==> config.mk <==
export PLATFORM = asap7
export DESIGN_NAME = qam_mapper
export DESIGN_NICKNAME = d
export VERILOG_FILES = /design/src/rtl/wimax_mod_pkg.sv /design/src/rtl/qam_lut.sv /design/src/rtl/qam_mapper.sv
export SDC_FILE = /design/constraint.sdc
export NUM_CORES = 1
export LEC_CHECK = 0
export BUFFER_PORTS_ARGS = -buffer_cell BUFx2_ASAP7_75t_R
export CAP_MARGIN = 20
export CORE_UTILIZATION = 55
export CORNER = BC
export DETAILED_ROUTE_END_ITERATION = 8
export GPL_ROUTABILITY_DRIVEN = 0
export GPL_TIMING_DRIVEN = 0
export PLACE_DENSITY = 0.79
export SLEW_MARGIN = 20
export SYNTH_ARGS = -nofsm -noshare
export SYNTH_HDL_FRONTEND = slang
export SYNTH_SLANG_ARGS = --single-unit
==> constraint.sdc <==
# times in ps, capacitances in fF
create_clock -name clk_100 -period 361 [get_ports clk_100]
set_input_delay 108.3 -clock clk_100 [delete_from_list [all_inputs] [get_ports clk_100]]
set_output_delay 108.3 -clock clk_100 [all_outputs]
set_load 0.5 [all_outputs]
==> src/rtl/wimax_mod_pkg.sv <==
// -----------------------------------------------------------------------------
// wimax_mod_pkg
// Shared types and helpers for the multi-mode constellation mapper.
//   mod_mode_t : modulation selector (BPSK, QPSK, 16-QAM, 64-QAM)
//   bps()      : bits carried by one symbol of a given mode
//   level()    : rounds a real amplitude to a Q2.(w-2) integer at elaboration
// -----------------------------------------------------------------------------
package wimax_mod_pkg;

  typedef enum logic [1:0] {
    BPSK  = 2'd0,
    QPSK  = 2'd1,
    QAM16 = 2'd2,
    QAM64 = 2'd3
  } mod_mode_t;

  // Normalisation factors so every constellation has unit average energy.
  localparam real INV_SQRT2  = 0.70710678118654752;
  localparam real INV_SQRT10 = 0.31622776601683794;
  localparam real INV_SQRT42 = 0.15430334996209191;

  function automatic logic [2:0] bps(input mod_mode_t m);
    case (m)
      BPSK:    return 3'd1;
      QPSK:    return 3'd2;
      QAM16:   return 3'd4;
      default: return 3'd6;
    endcase
  endfunction

  // Only ever called with positive amplitudes, so +0.5 then truncate rounds
  // to nearest.
  function automatic int level(input real x, input int w);
    real scale;
    scale = 1.0;
    for (int k = 0; k < w - 2; k++) scale = scale * 2.0;
    return $rtoi(x * scale + 0.5);
  endfunction

endpackage

==> src/rtl/qam_lut.sv <==
// -----------------------------------------------------------------------------
// qam_lut
// Purely combinational constellation lookup. Bit 0 of the group is the first
// bit received (b0). Sign bits select negative when 1; negative points are the
// exact two's-complement negation of the positive level.
// Ports:
//   mode  in  mod_mode_t  modulation of this group
//   bits  in  6           bit group, b0 in bits[0]; unused bits ignored
//   i_val out W           in-phase sample, Q2.(W-2)
//   q_val out W           quadrature sample, Q2.(W-2)
// -----------------------------------------------------------------------------
module qam_lut
  import wimax_mod_pkg::*;
#(
  parameter int W = 16
) (
  input  mod_mode_t             mode,
  input  logic [5:0]            bits,
  output logic signed [W-1:0]   i_val,
  output logic signed [W-1:0]   q_val
);

  localparam logic signed [W-1:0] L_ONE    = W'(level(1.0, W));
  localparam logic signed [W-1:0] L_QPSK   = W'(level(INV_SQRT2, W));
  localparam logic signed [W-1:0] L16_1    = W'(level(1.0 * INV_SQRT10, W));
  localparam logic signed [W-1:0] L16_3    = W'(level(3.0 * INV_SQRT10, W));
  localparam logic signed [W-1:0] L64_1    = W'(level(1.0 * INV_SQRT42, W));
  localparam logic signed [W-1:0] L64_3    = W'(level(3.0 * INV_SQRT42, W));
  localparam logic signed [W-1:0] L64_5    = W'(level(5.0 * INV_SQRT42, W));
  localparam logic signed [W-1:0] L64_7    = W'(level(7.0 * INV_SQRT42, W));

  function automatic logic signed [W-1:0] apply_sign(input logic neg,
                                                     input logic signed [W-1:0] mag);
    return neg ? -mag : mag;
  endfunction

  // Gray-coded 64-QAM magnitude; g[1] is the earlier-received bit.
  function automatic logic signed [W-1:0] mag64(input logic [1:0] g);
    case (g)
      2'b00:   return L64_1;
      2'b01:   return L64_3;
      2'b11:   return L64_5;
      default: return L64_7;
    endcase
  endfunction

  always_comb begin
    i_val = '0;
    q_val = '0;
    case (mode)
      BPSK: begin
        i_val = apply_sign(bits[0], L_ONE);
      end
      QPSK: begin
        i_val = apply_sign(bits[0], L_QPSK);
        q_val = apply_sign(bits[1], L_QPSK);
      end
      QAM16: begin
        i_val = apply_sign(bits[0], bits[1] ? L16_3 : L16_1);
        q_val = apply_sign(bits[2], bits[3] ? L16_3 : L16_1);
      end
      default: begin
        i_val = apply_sign(bits[0], mag64({bits[1], bits[2]}));
        q_val = apply_sign(bits[3], mag64({bits[4], bits[5]}));
      end
    endcase
  end

endmodule

==> src/rtl/qam_mapper.sv <==
// -----------------------------------------------------------------------------
// qam_mapper
// Serial-bit to I/Q constellation mapper (BPSK/QPSK/16-QAM/64-QAM) with a
// single registered output slot and valid/ready back-pressure.
// Ports:
//   clk_100   in  1  clock, rising edge
//   Reset     in  1  synchronous active-high reset
//   mode_in   in  2  modulation, latched on the first bit of each symbol
//   valid_in  in  1  data_in valid
//   data_in   in  1  serial bit, b0 first
//   ready_out out 1  a bit can be accepted this cycle
//   flush_in  in  1  pad and emit a partially collected symbol
//   partial   out 1  accumulator holds some but not all bits of a symbol
//   valid_out out 1  I_comp/Q_comp hold a symbol
//   ready_in  in  1  downstream takes the symbol this cycle
//   I_comp    out W  in-phase sample, Q2.(W-2)
//   Q_comp    out W  quadrature sample, Q2.(W-2)
// -----------------------------------------------------------------------------
module qam_mapper
  import wimax_mod_pkg::*;
#(
  parameter int W = 16
) (
  input  logic                 clk_100,
  input  logic                 Reset,
  input  logic [1:0]           mode_in,
  input  logic                 valid_in,
  input  logic                 data_in,
  output logic                 ready_out,
  input  logic                 flush_in,
  output logic                 partial,
  output logic                 valid_out,
  input  logic                 ready_in,
  output logic signed [W-1:0]  I_comp,
  output logic signed [W-1:0]  Q_comp
);

  logic [2:0]          cnt;
  logic [5:0]          acc;
  mod_mode_t           cur_mode;
  mod_mode_t           eff_mode;
  logic                last;
  logic                accept;
  logic                flush_fire;
  logic                load;
  logic [5:0]          group;
  logic signed [W-1:0] lut_i;
  logic signed [W-1:0] lut_q;

  // On the first bit the symbol's mode is whatever mode_in says now, so a
  // BPSK bit is recognised as last (and may stall) in the same cycle.
  assign eff_mode   = (cnt == 3'd0) ? mod_mode_t'(mode_in) : cur_mode;
  assign last       = (cnt == bps(eff_mode) - 3'd1);
  assign ready_out  = !Reset && (!last || !valid_out || ready_in);
  assign accept     = valid_in && ready_out;
  assign partial    = (cnt != 3'd0);
  assign flush_fire = flush_in && !valid_in && partial && (!valid_out || ready_in);
  assign load       = (accept && last) || flush_fire;

  // acc is cleared after every symbol, so bits above cnt are already the
  // zero padding a flush needs.
  assign group = acc | (accept ? (6'(data_in) << cnt) : 6'd0);

  qam_lut #(.W(W)) u_lut (
    .mode  (eff_mode),
    .bits  (group),
    .i_val (lut_i),
    .q_val (lut_q)
  );

  // Accumulator and output register stage
  always_ff @(posedge clk_100) begin
    if (Reset) begin
      cnt       <= 3'd0;
      acc       <= 6'd0;
      cur_mode  <= QPSK;
      valid_out <= 1'b0;
      I_comp    <= '0;
      Q_comp    <= '0;
    end else begin
      if (accept) begin
        if (cnt == 3'd0) cur_mode <= mod_mode_t'(mode_in);
        if (last) begin
          cnt <= 3'd0;
          acc <= 6'd0;
        end else begin
          cnt <= cnt + 3'd1;
          acc <= group;
        end
      end else if (flush_fire) begin
        cnt <= 3'd0;
        acc <= 6'd0;
      end

      if (load) begin
        valid_out <= 1'b1;
        I_comp    <= lut_i;
        Q_comp    <= lut_q;
      end else if (ready_in) begin
        valid_out <= 1'b0;
      end
    end
  end

endmodule

# Word level (Yosys, flattened, before mapping)
# Index checks and enable logic that the tools add are counted.
# classes
div_mod_pow,0
shift,1
n_eq_ne,7
n_mul,0
reduce_logical,22
mux,26
magnitude_cmp,0
bitwise,1
add_sub_neg,6
# ops
cell,count
$mux 16,9
$pmux 16 s3,2
$pmux 15 s3,2
$neg 16->16,4
$mux 14,2
$mux 6,4
$mux 3,3
$pmux 3 s3,1
$eq 2x1->1 const B,3
$eq 2x2->1 const B,3
$logic_and 1x1->1,6
$logic_not 2->1,3
$or 6x6->6,1
$shl 1x3->6,1
$logic_not 1->1,4
$logic_or 1x1->1,4
$reduce_bool 2->1,2
$add 3x1->3 const B,1
$eq 3x3->1,1
$logic_not 3->1,1
$reduce_bool 3->1,1
$reduce_or 3->1,1
$sub 3x1->3 const B,1
$mux 1,2
$mux 2,1
# word_totals
memories,0
ram_bits,0
register_bits,44
latchBits,0
rom_bits,0

# Depth between registers and ports, before layout
# Gate-level depths: netlist of run 1.
# depth
ltp_word,19
ltp_mapped,10
ltp_nobuf,7

# Cells and area by module
# Synthesis of run 1 repeated with hierarchy kept, for this count alone.
# hier_totals
hier_cells,352
hier_area_um2,41.349
# by_module_without_submodules
module,area_each_um2,n_inst,cells_each
qam_mapper,30.662,1,242
qam_lut,10.687,1,110

# Least setup slack after synthesis of run 1
# No wires, ideal clock.
# synth_timing
kind,in2reg
start,input port Reset
end,register Q_comp[11]
slack_ps,58.6
required_ps,350.9
cell_stages,8
arrival_ps,292.3
cell_sequence,BUFx2 INVx1 BUFx2 AND2x2 AOI21x1 XNOR2x2 AO221x1 OA211x2
# synth_between
elab_chain_cells,11
elab_cells_between_ends,19
cone_classes,add/sub (2); eq/ne (2); mux (8); bitwise (1); reduce/logical (6)
# synth_rtl
element,line,rtl
from (decl),qam_mapper.sv:25,"input logic Reset,"
$logic_not 1->1,qam_mapper.sv:54,assign ready_out = !Reset && (!last || !valid_out || ready_in);
$logic_and 1x1->1,qam_mapper.sv:54,
$logic_and 1x1->1,qam_mapper.sv:55,assign accept = valid_in && ready_out;
$mux 6,qam_mapper.sv:62,assign group = acc | (accept ? (6'(data_in) << cnt) : 6'd0);
$or 6x6->6,qam_mapper.sv:62,
"$eq 2x2->1, or another cell as far along",qam_lut.sv:39,case (g)
$pmux 15 s3,qam_lut.sv:39,
$mux 16,qam_lut.sv:50,case (mode)
$neg 16->16,qam_lut.sv:34,return neg ? -mag : mag;
$mux 16,qam_lut.sv:34,
$pmux 16 s3,qam_lut.sv:50,
to (signal assigned),qam_mapper.sv:98,Q_comp <= lut_q;
to (decl),qam_mapper.sv:35,output logic signed [W-1:0] Q_comp
# Several ways; a longest one is shown, not always the timed one. The select of a mux whose other input is x is not followed.
# A chain may end at the register's enable or synchronous reset.

# Worst setup path in the final report of run 1
# layout_timing
start,register cnt[0]
end,output port ready_out
# layout_between
elab_chain_cells,10
elab_cells_between_ends,12
cone_classes,add/sub (1); eq/ne (3); mux (2); reduce/logical (6)
# layout_rtl
element,line,rtl
from (decl),qam_mapper.sv:38,logic [2:0] cnt;
from (signal assigned),qam_mapper.sv:87,cnt <= cnt + 3'd1;
$logic_not 3->1,qam_mapper.sv:52,assign eff_mode = (cnt == 3'd0) ? mod_mode_t'(mode_in) : cur_mode;
$mux 2,-,
"$eq 2x2->1, or another cell as far along",-,
$pmux 3 s3,wimax_mod_pkg.sv:23,case (m)
$sub 3x1->3,qam_mapper.sv:53,assign last = (cnt == bps(eff_mode) - 3'd1);
$eq 3x3->1 *,qam_mapper.sv:53,
$logic_not 1->1 *,qam_mapper.sv:54,
$logic_or 1x1->1 * (2 in series),qam_mapper.sv:54,
$logic_and 1x1->1 *,qam_mapper.sv:54,
to (decl),qam_mapper.sv:29,"output logic ready_out,"
# Every way passes the cells marked *; elsewhere a longest branch is shown, timed or not.

==> results of run 1 <==
## cells in the mapped netlist, drive strengths merged
library cell and instances:
AND2 21, AND3 5, AND4 5, AND5 1, AO21 21, AO22 1
AO221 6, AO33 3, AOI21 8, AOI211 4, AOI22 1, AOI221 7
BUF 23, DFFHQN 41, INV 45, MAJ 1, NAND2 17, NAND3 1
NOR2 8, NOR3 3, OA21 31, OA211 10, OA31 3, OAI21 4
OAI22 4, OR2 5, OR3 6, OR4 5, XNOR2 8
## metal layers
metal / wire [um] / up-vias / GRT usage
M3: 341 / 187 / 0.1711
M4: 76 / 32 / 0.02925
M1: - / 1118 / -
M6: 0 / 0 / 0
M5: 32 / 0 / 0.02544
M2: 279 / 1458 / 0.2077
M7: 0 / - / 0
## registers in the layout, summed over array words and instances (netlist names)
name / cells
valid_out: 1
acc: 6
cnt: 3
Q_comp: 14
cur_mode: 2
I_comp: 15
## critical path: stages (launching register included)
cell and delay [ps]:
DFFHQNx1 52, BUFx6f 22, NOR2x1 13, AND4x2 30
OA31x2 35, NOR2x1 10, BUFx2 16
## worst min path at each step
stage / endpoint / slack (ps) / depth (start not counted)
2_1_floorplan: Q_comp[3] / 39 / 1
3_3_place_gp: Q_comp[3] / 40 / 1
3_5_place_dp: Q_comp[3] / 41 / 1
4_1_cts: Q_comp[3] / 42 / 1
5_1_grt: Q_comp[3] / 44 / 1
6_report: Q_comp[3] / 42 / 1
## cell type report
type,instances,area [um^2],share of cell area
inverters,45,1.968,0.04614
multi-input cells,189,21.49,0.5038
plain buffers,23,1.954,0.04580
repair buffers,41,2.989,0.07006
flip-flops and latches,41,11.96,0.2802
well taps,60,1.750,0.04101
clock buffers,7,0.5540,0.01299
## through the flow
step / hold slack, ps / utilization
2_1_floorplan: 39.04 / -
3_3_place_gp: 40.44 / 0.6333
3_5_place_dp: 40.68 / 0.6333
4_1_cts: 42.05 / 0.6417
5_1_grt: 43.98 / 0.6417
6_report: 41.55 / 0.6417
## placed cells by master (no fill, tap or decap)
| cell type | instances |
|---|---|
| AND2x2 | 21 |
| AND3x1 | 5 |
| AND4x1 | 2 |
| AND4x2 | 3 |
| AND5x1 | 1 |
| AO21x1 | 21 |
| AO221x1 | 6 |
| AO22x1 | 1 |
| AO33x2 | 3 |
| AOI211x1 | 4 |
| AOI21x1 | 8 |
| AOI221x1 | 7 |
| AOI22x1 | 1 |
| BUFx2 | 65 |
| BUFx3 | 1 |
| BUFx4f | 2 |
| BUFx6f | 3 |
| DFFHQNx1 | 41 |
| INVx1 | 45 |
| MAJx2 | 1 |
| NAND2x1 | 17 |
| NAND3x2 | 1 |
| NOR2x1 | 8 |
| NOR3x1 | 2 |
| NOR3x2 | 1 |
| OA211x2 | 10 |
| OA21x2 | 31 |
| OA31x2 | 3 |
| OAI21x1 | 4 |
| OAI22x1 | 4 |
| OR2x2 | 4 |
| OR2x4 | 1 |
| OR3x1 | 5 |
| OR3x2 | 1 |
| OR4x1 | 5 |
| XNOR2x2 | 8 |
## logic make-up after synthesis
logic type | share of synthesized area
and+or+nand+nor | 0.2021
DFF | 0.3199
adders and majority gates | 0.003512
AOI/OAI and AO/OA | 0.3352
buffers and inverters | 0.1050
xor gates and xnor gates | 0.03433
## power groups by stage
stage	Sequential [W]	Clock [W]	Combinational, W
after floorplan	0.000199	0	0.0000891
after global placement	0.000200	0	0.000112
after detailed placement	0.000200	0	0.000112
after CTS	0.000193	0.0000841	0.000113
after global routing	0.000194	0.0000893	0.000118
final	0.000193	0.0000848	0.000113
==> results_dict.tcl, run 1 <==
set metrics [dict create \
    status "completed" \
    cp-end-kind "primary output" \
    hpwl_um 558 \
    fp.dieW_um 10.24 \
    grtUsageTotal 0.08902 \
    cts_buffer_depth 2 \
    postPlaceCellArea_um2 42.11 \
    synth_area_per_cell_um2 0.1254 \
    yosysTopAreaCell "DFFHQNx1" \
    crit_start "cnt[0]" \
    min_period_ps 327.9 \
    rsz0062_at_grt "no" \
    required_ps 253 \
    final_cells 406 \
    num_rows 30 \
    maxSlewHeadroom 0.8129 \
    synth_warnings 1 \
    reg2reg_depth 9 \
    cp.arrival_ps 220 \
    clock_skew_ps 3.614 \
    swShare 0.3068 \
    hold_violations 0 \
    detailedPlace.worstSlack_ps 36.50 \
    p_comb_frac 0.289 \
    cp-start-kind "flip-flop" \
    cts_buffers 5 \
    ant_nets 0 \
    insertion_delay_ps 40 \
    grt_max_degree 12 \
    firstDrtPassIters 4 \
    routed_via_density 6.884 \
    pin_count 43 \
    p_total_w 0.0003905 \
    final_area_um2 42.66 \
    p_switching_w 0.0001198 \
    reg2reg_from "cnt[0]" \
    setup-violations-final 0 \
    cts_tree "done" \
    worstHoldStart "Q_comp[3]" \
    nFillCells 360 \
    drcViolationCount 0 \
    fin_ws_ps 33.09 \
    vias 2795 \
    syn-cell-area_um2 37.37 \
    syn_nets 306 \
    cts_hold_buf 0 \
    die_area_um2 104.9 \
    synth_seq_cells 41 \
    p_per_area_nw_per_um2 9153 \
    grt_first_pass_wirelength_mm 1.183 \
    synth_cell_types 36 \
    internal_power_w 0.0002707 \
    dp_cells 399 \
    drv_cap 0 \
    die_h_um 10.24 \
    grt_pass1_vias 2586 \
    core_um2 66.48 \
    fmax_ghz 3.050 \
    period_share 0.9083 \
    hp-class "flip-flop to flip-flop" \
    synth_area_leaders "DFFHQNx1, OA21x2, INVx1" \
    diodes 0 \
    drtIter0Drc 54 \
    area_growth_pct 14.16 \
    wl_per_cell_um 1.798 \
    htree_num_levels 2 \
    cts_sinks 41 \
    cts-root-buf "BUFx2" \
    ff2ff_setup_slack_ps 93 \
    initial_core_util 0.5621 \
    drive_above_1_share 0.4595 \
    reg2reg_to "Q_comp[6]" \
    drv_slew 0 \
    synth_top_cell_area_share 0.3199 \
    endpoint "ready_out" \
    seq_power_share 0.494 \
    path_clk_slew_ps 28 \
    syn-instance-count 298 \
    fin_nets 354 \
    tightest_slew_ps 59.87 \
    drt_wl_total_um 730 \
    setup_tns_ps 0 \
    cp_max_fo 10 \
    worstSetupPathType "flip-flop to primary output" \
    portBuffers 41 \
    seq_area_frac_synth 0.3199 \
    grt-ovfl-total 0 \
    ir_worst_vdd_uv 1799 \
    post_cts_resized 0 \
    postCtsSetupBuffers 0 \
    p_leak_nw 27.46 \
    power_frac_clock 0.217 \
]
Power figures use the tool's default switching activity.
==> run 2, diff against run 1 <==
Settings changed: CELL_PAD_IN_SITES_DETAIL_PLACEMENT from default to 0, CELL_PAD_IN_SITES_GLOBAL_PLACEMENT from default to 1, CORE_UTILIZATION 55 to 45, HOLD_SLACK_MARGIN from default to 3.0, PLACE_DENSITY 0.79 to default, PLACE_DENSITY_LB_ADDON from default to 0.1.
==> results_dict.tcl, run 2 (same netlist as run 1, synthesis figures left out) <==
set metrics [dict create \
    min_period_ps 328.7 \
    firstDrtPassIters 3 \
    ff2ff_setup_slack_ps 93 \
    dr_wl_m3_um 372 \
    cts_buffer_depth 2 \
    cts_tree "done" \
    cts-root-buf "BUFx2" \
    drv_slew 0 \
    drt-m2-wl_um 326 \
    nFillCells 446 \
    routed_via_density 6.847 \
    hpwl_um 588.8 \
    setup-violations-final 0 \
    status "completed" \
    vias 2821 \
    portBuffers 41 \
    cp.arrival_ps 220 \
    drt_wl_total_um 781 \
    final_cells 412 \
    seq_power_share 0.450 \
    dp_cells 405 \
    cp-end-kind "primary output" \
    die_area_um2 123.5 \
    grt_pass1_vias 2590 \
    p_comb_frac 0.265 \
    tightest_slew_ps 61.94 \
    required_ps 253 \
    fp.dieW_um 11.11 \
    p_per_area_nw_per_um2 9912 \
    hold_violations 0 \
    power_frac_clock 0.284 \
    final_cell_mix "BUFx2, INVx1, DFFHQNx1" \
    diodes 0 \
    wl_m4_um 59 \
    detailedPlace.worstSlack_ps 35.60 \
    ir_worst_vdd_uv 2826 \
    ant_nets 0 \
    area_growth_pct 15.61 \
    initial_core_util 0.4623 \
    grt_first_pass_wirelength_mm 1.242 \
    worstSetupPathType "flip-flop to primary output" \
    largest-register "I_comp" \
    hp-class "flip-flop to flip-flop" \
    cp-start-kind "flip-flop" \
    path_clk_slew_ps 29 \
    drtIter0Drc 73 \
    largest_register_ffs 15 \
    final_common_cell "BUFx2" \
    grt-ovfl-total 0 \
    cp_max_fo 10 \
    fin_nets 354 \
    wl_per_cell_um 1.896 \
    drcViolationCount 0 \
    post_cts_resized 0 \
    internal_power_w 0.0003041 \
    p_switching_w 0.0001241 \
    maxSlewHeadroom 0.8064 \
    cts_buffers 5 \
    period_share 0.9105 \
    setup_tns_ps 0 \
    reg_top3 "I_comp (15), Q_comp (14), acc (6)" \
    die_h_um 11.11 \
    pin_count 43 \
    fmax_ghz 3.042 \
    cts_sinks 41 \
    htree_num_levels 2 \
    clock_skew_ps 3.532 \
    fin_ws_ps 32.31 \
    grtUsageTotal 0.07824 \
    p_leak_nw 27.87 \
    swShare 0.2898 \
    core_um2 80.83 \
    insertion_delay_ps 40 \
    p_total_w 0.0004282 \
    num_rows 33 \
    cts_hold_buf 0 \
    drive_above_1_share 0.4595 \
    drv_cap 0 \
    grt_max_degree 13 \
    postCtsSetupBuffers 0 \
    rsz0062_at_grt "no" \
]
[run 2: cell types whose count changed in the layout (fill, tap and decap cells not counted)]
cell and change:
BUFx24 +1, BUFx2 -1
[run 2: per-layer routing]
layer	GRT usage	part of all wire
M7	0	0
M6	0	0
M5	0.02069	0.028
M4	0.02286	0.076
M3	0.1563	0.48
M2	0.1797	0.42
[run 2: final timing paths]
| kind | end | startpoint | depth (start not counted) |
|---|---|---|---|
| worst max-delay path | ready_out | cnt[0] | 6 |
| worst max register to register | Q_comp[6] | cnt[0] | 9 |
| worst min register to register | Q_comp[3] | Q_comp[3] | 1 |
| worst min-delay path | Q_comp[3] | Q_comp[3] | 1 |
[run 2: worst max-delay path: stages (launching register included)]
cell and delay (ps):
DFFHQNx1 52, BUFx6f 22, NOR2x1 13, AND4x2 30, OA31x2 35, NOR2x1 10, BUFx2 16
[run 2: through the flow]
stage,hold slack (ps),util,cell area [um^2]
floorplan,39.04,-,37.37
global placement,40.65,0.5231,42.28
detailed placement,41.18,0.5231,42.28
CTS,42.42,0.5345,43.20
global route,43.87,0.5345,43.20
finish,42.10,0.5345,43.20
[run 2: cell type report]
cell class / instances / area (um^2) / area share
Tap cell: 66 / 1.925 / 0.04455
Clock buffer: 7 / 0.9185 / 0.02126
Timing Repair Buffer: 41 / 2.989 / 0.06919
Sequential cell: 41 / 11.96 / 0.2767
Multi-Input combinational cell: 189 / 21.49 / 0.4975
Inverter: 45 / 1.968 / 0.04556
Buffer: 23 / 1.954 / 0.04522
[run 2: power by group through the flow]
stage	Clock, W	Sequential, W	Combinational, W
after floorplan	0	0.000199	0.0000891
after global placement	0	0.000200	0.000113
after detailed placement	0	0.000200	0.000113
after CTS	0.000123	0.000193	0.000114
after global routing	0.000128	0.000194	0.000119
final	0.000122	0.000193	0.000113
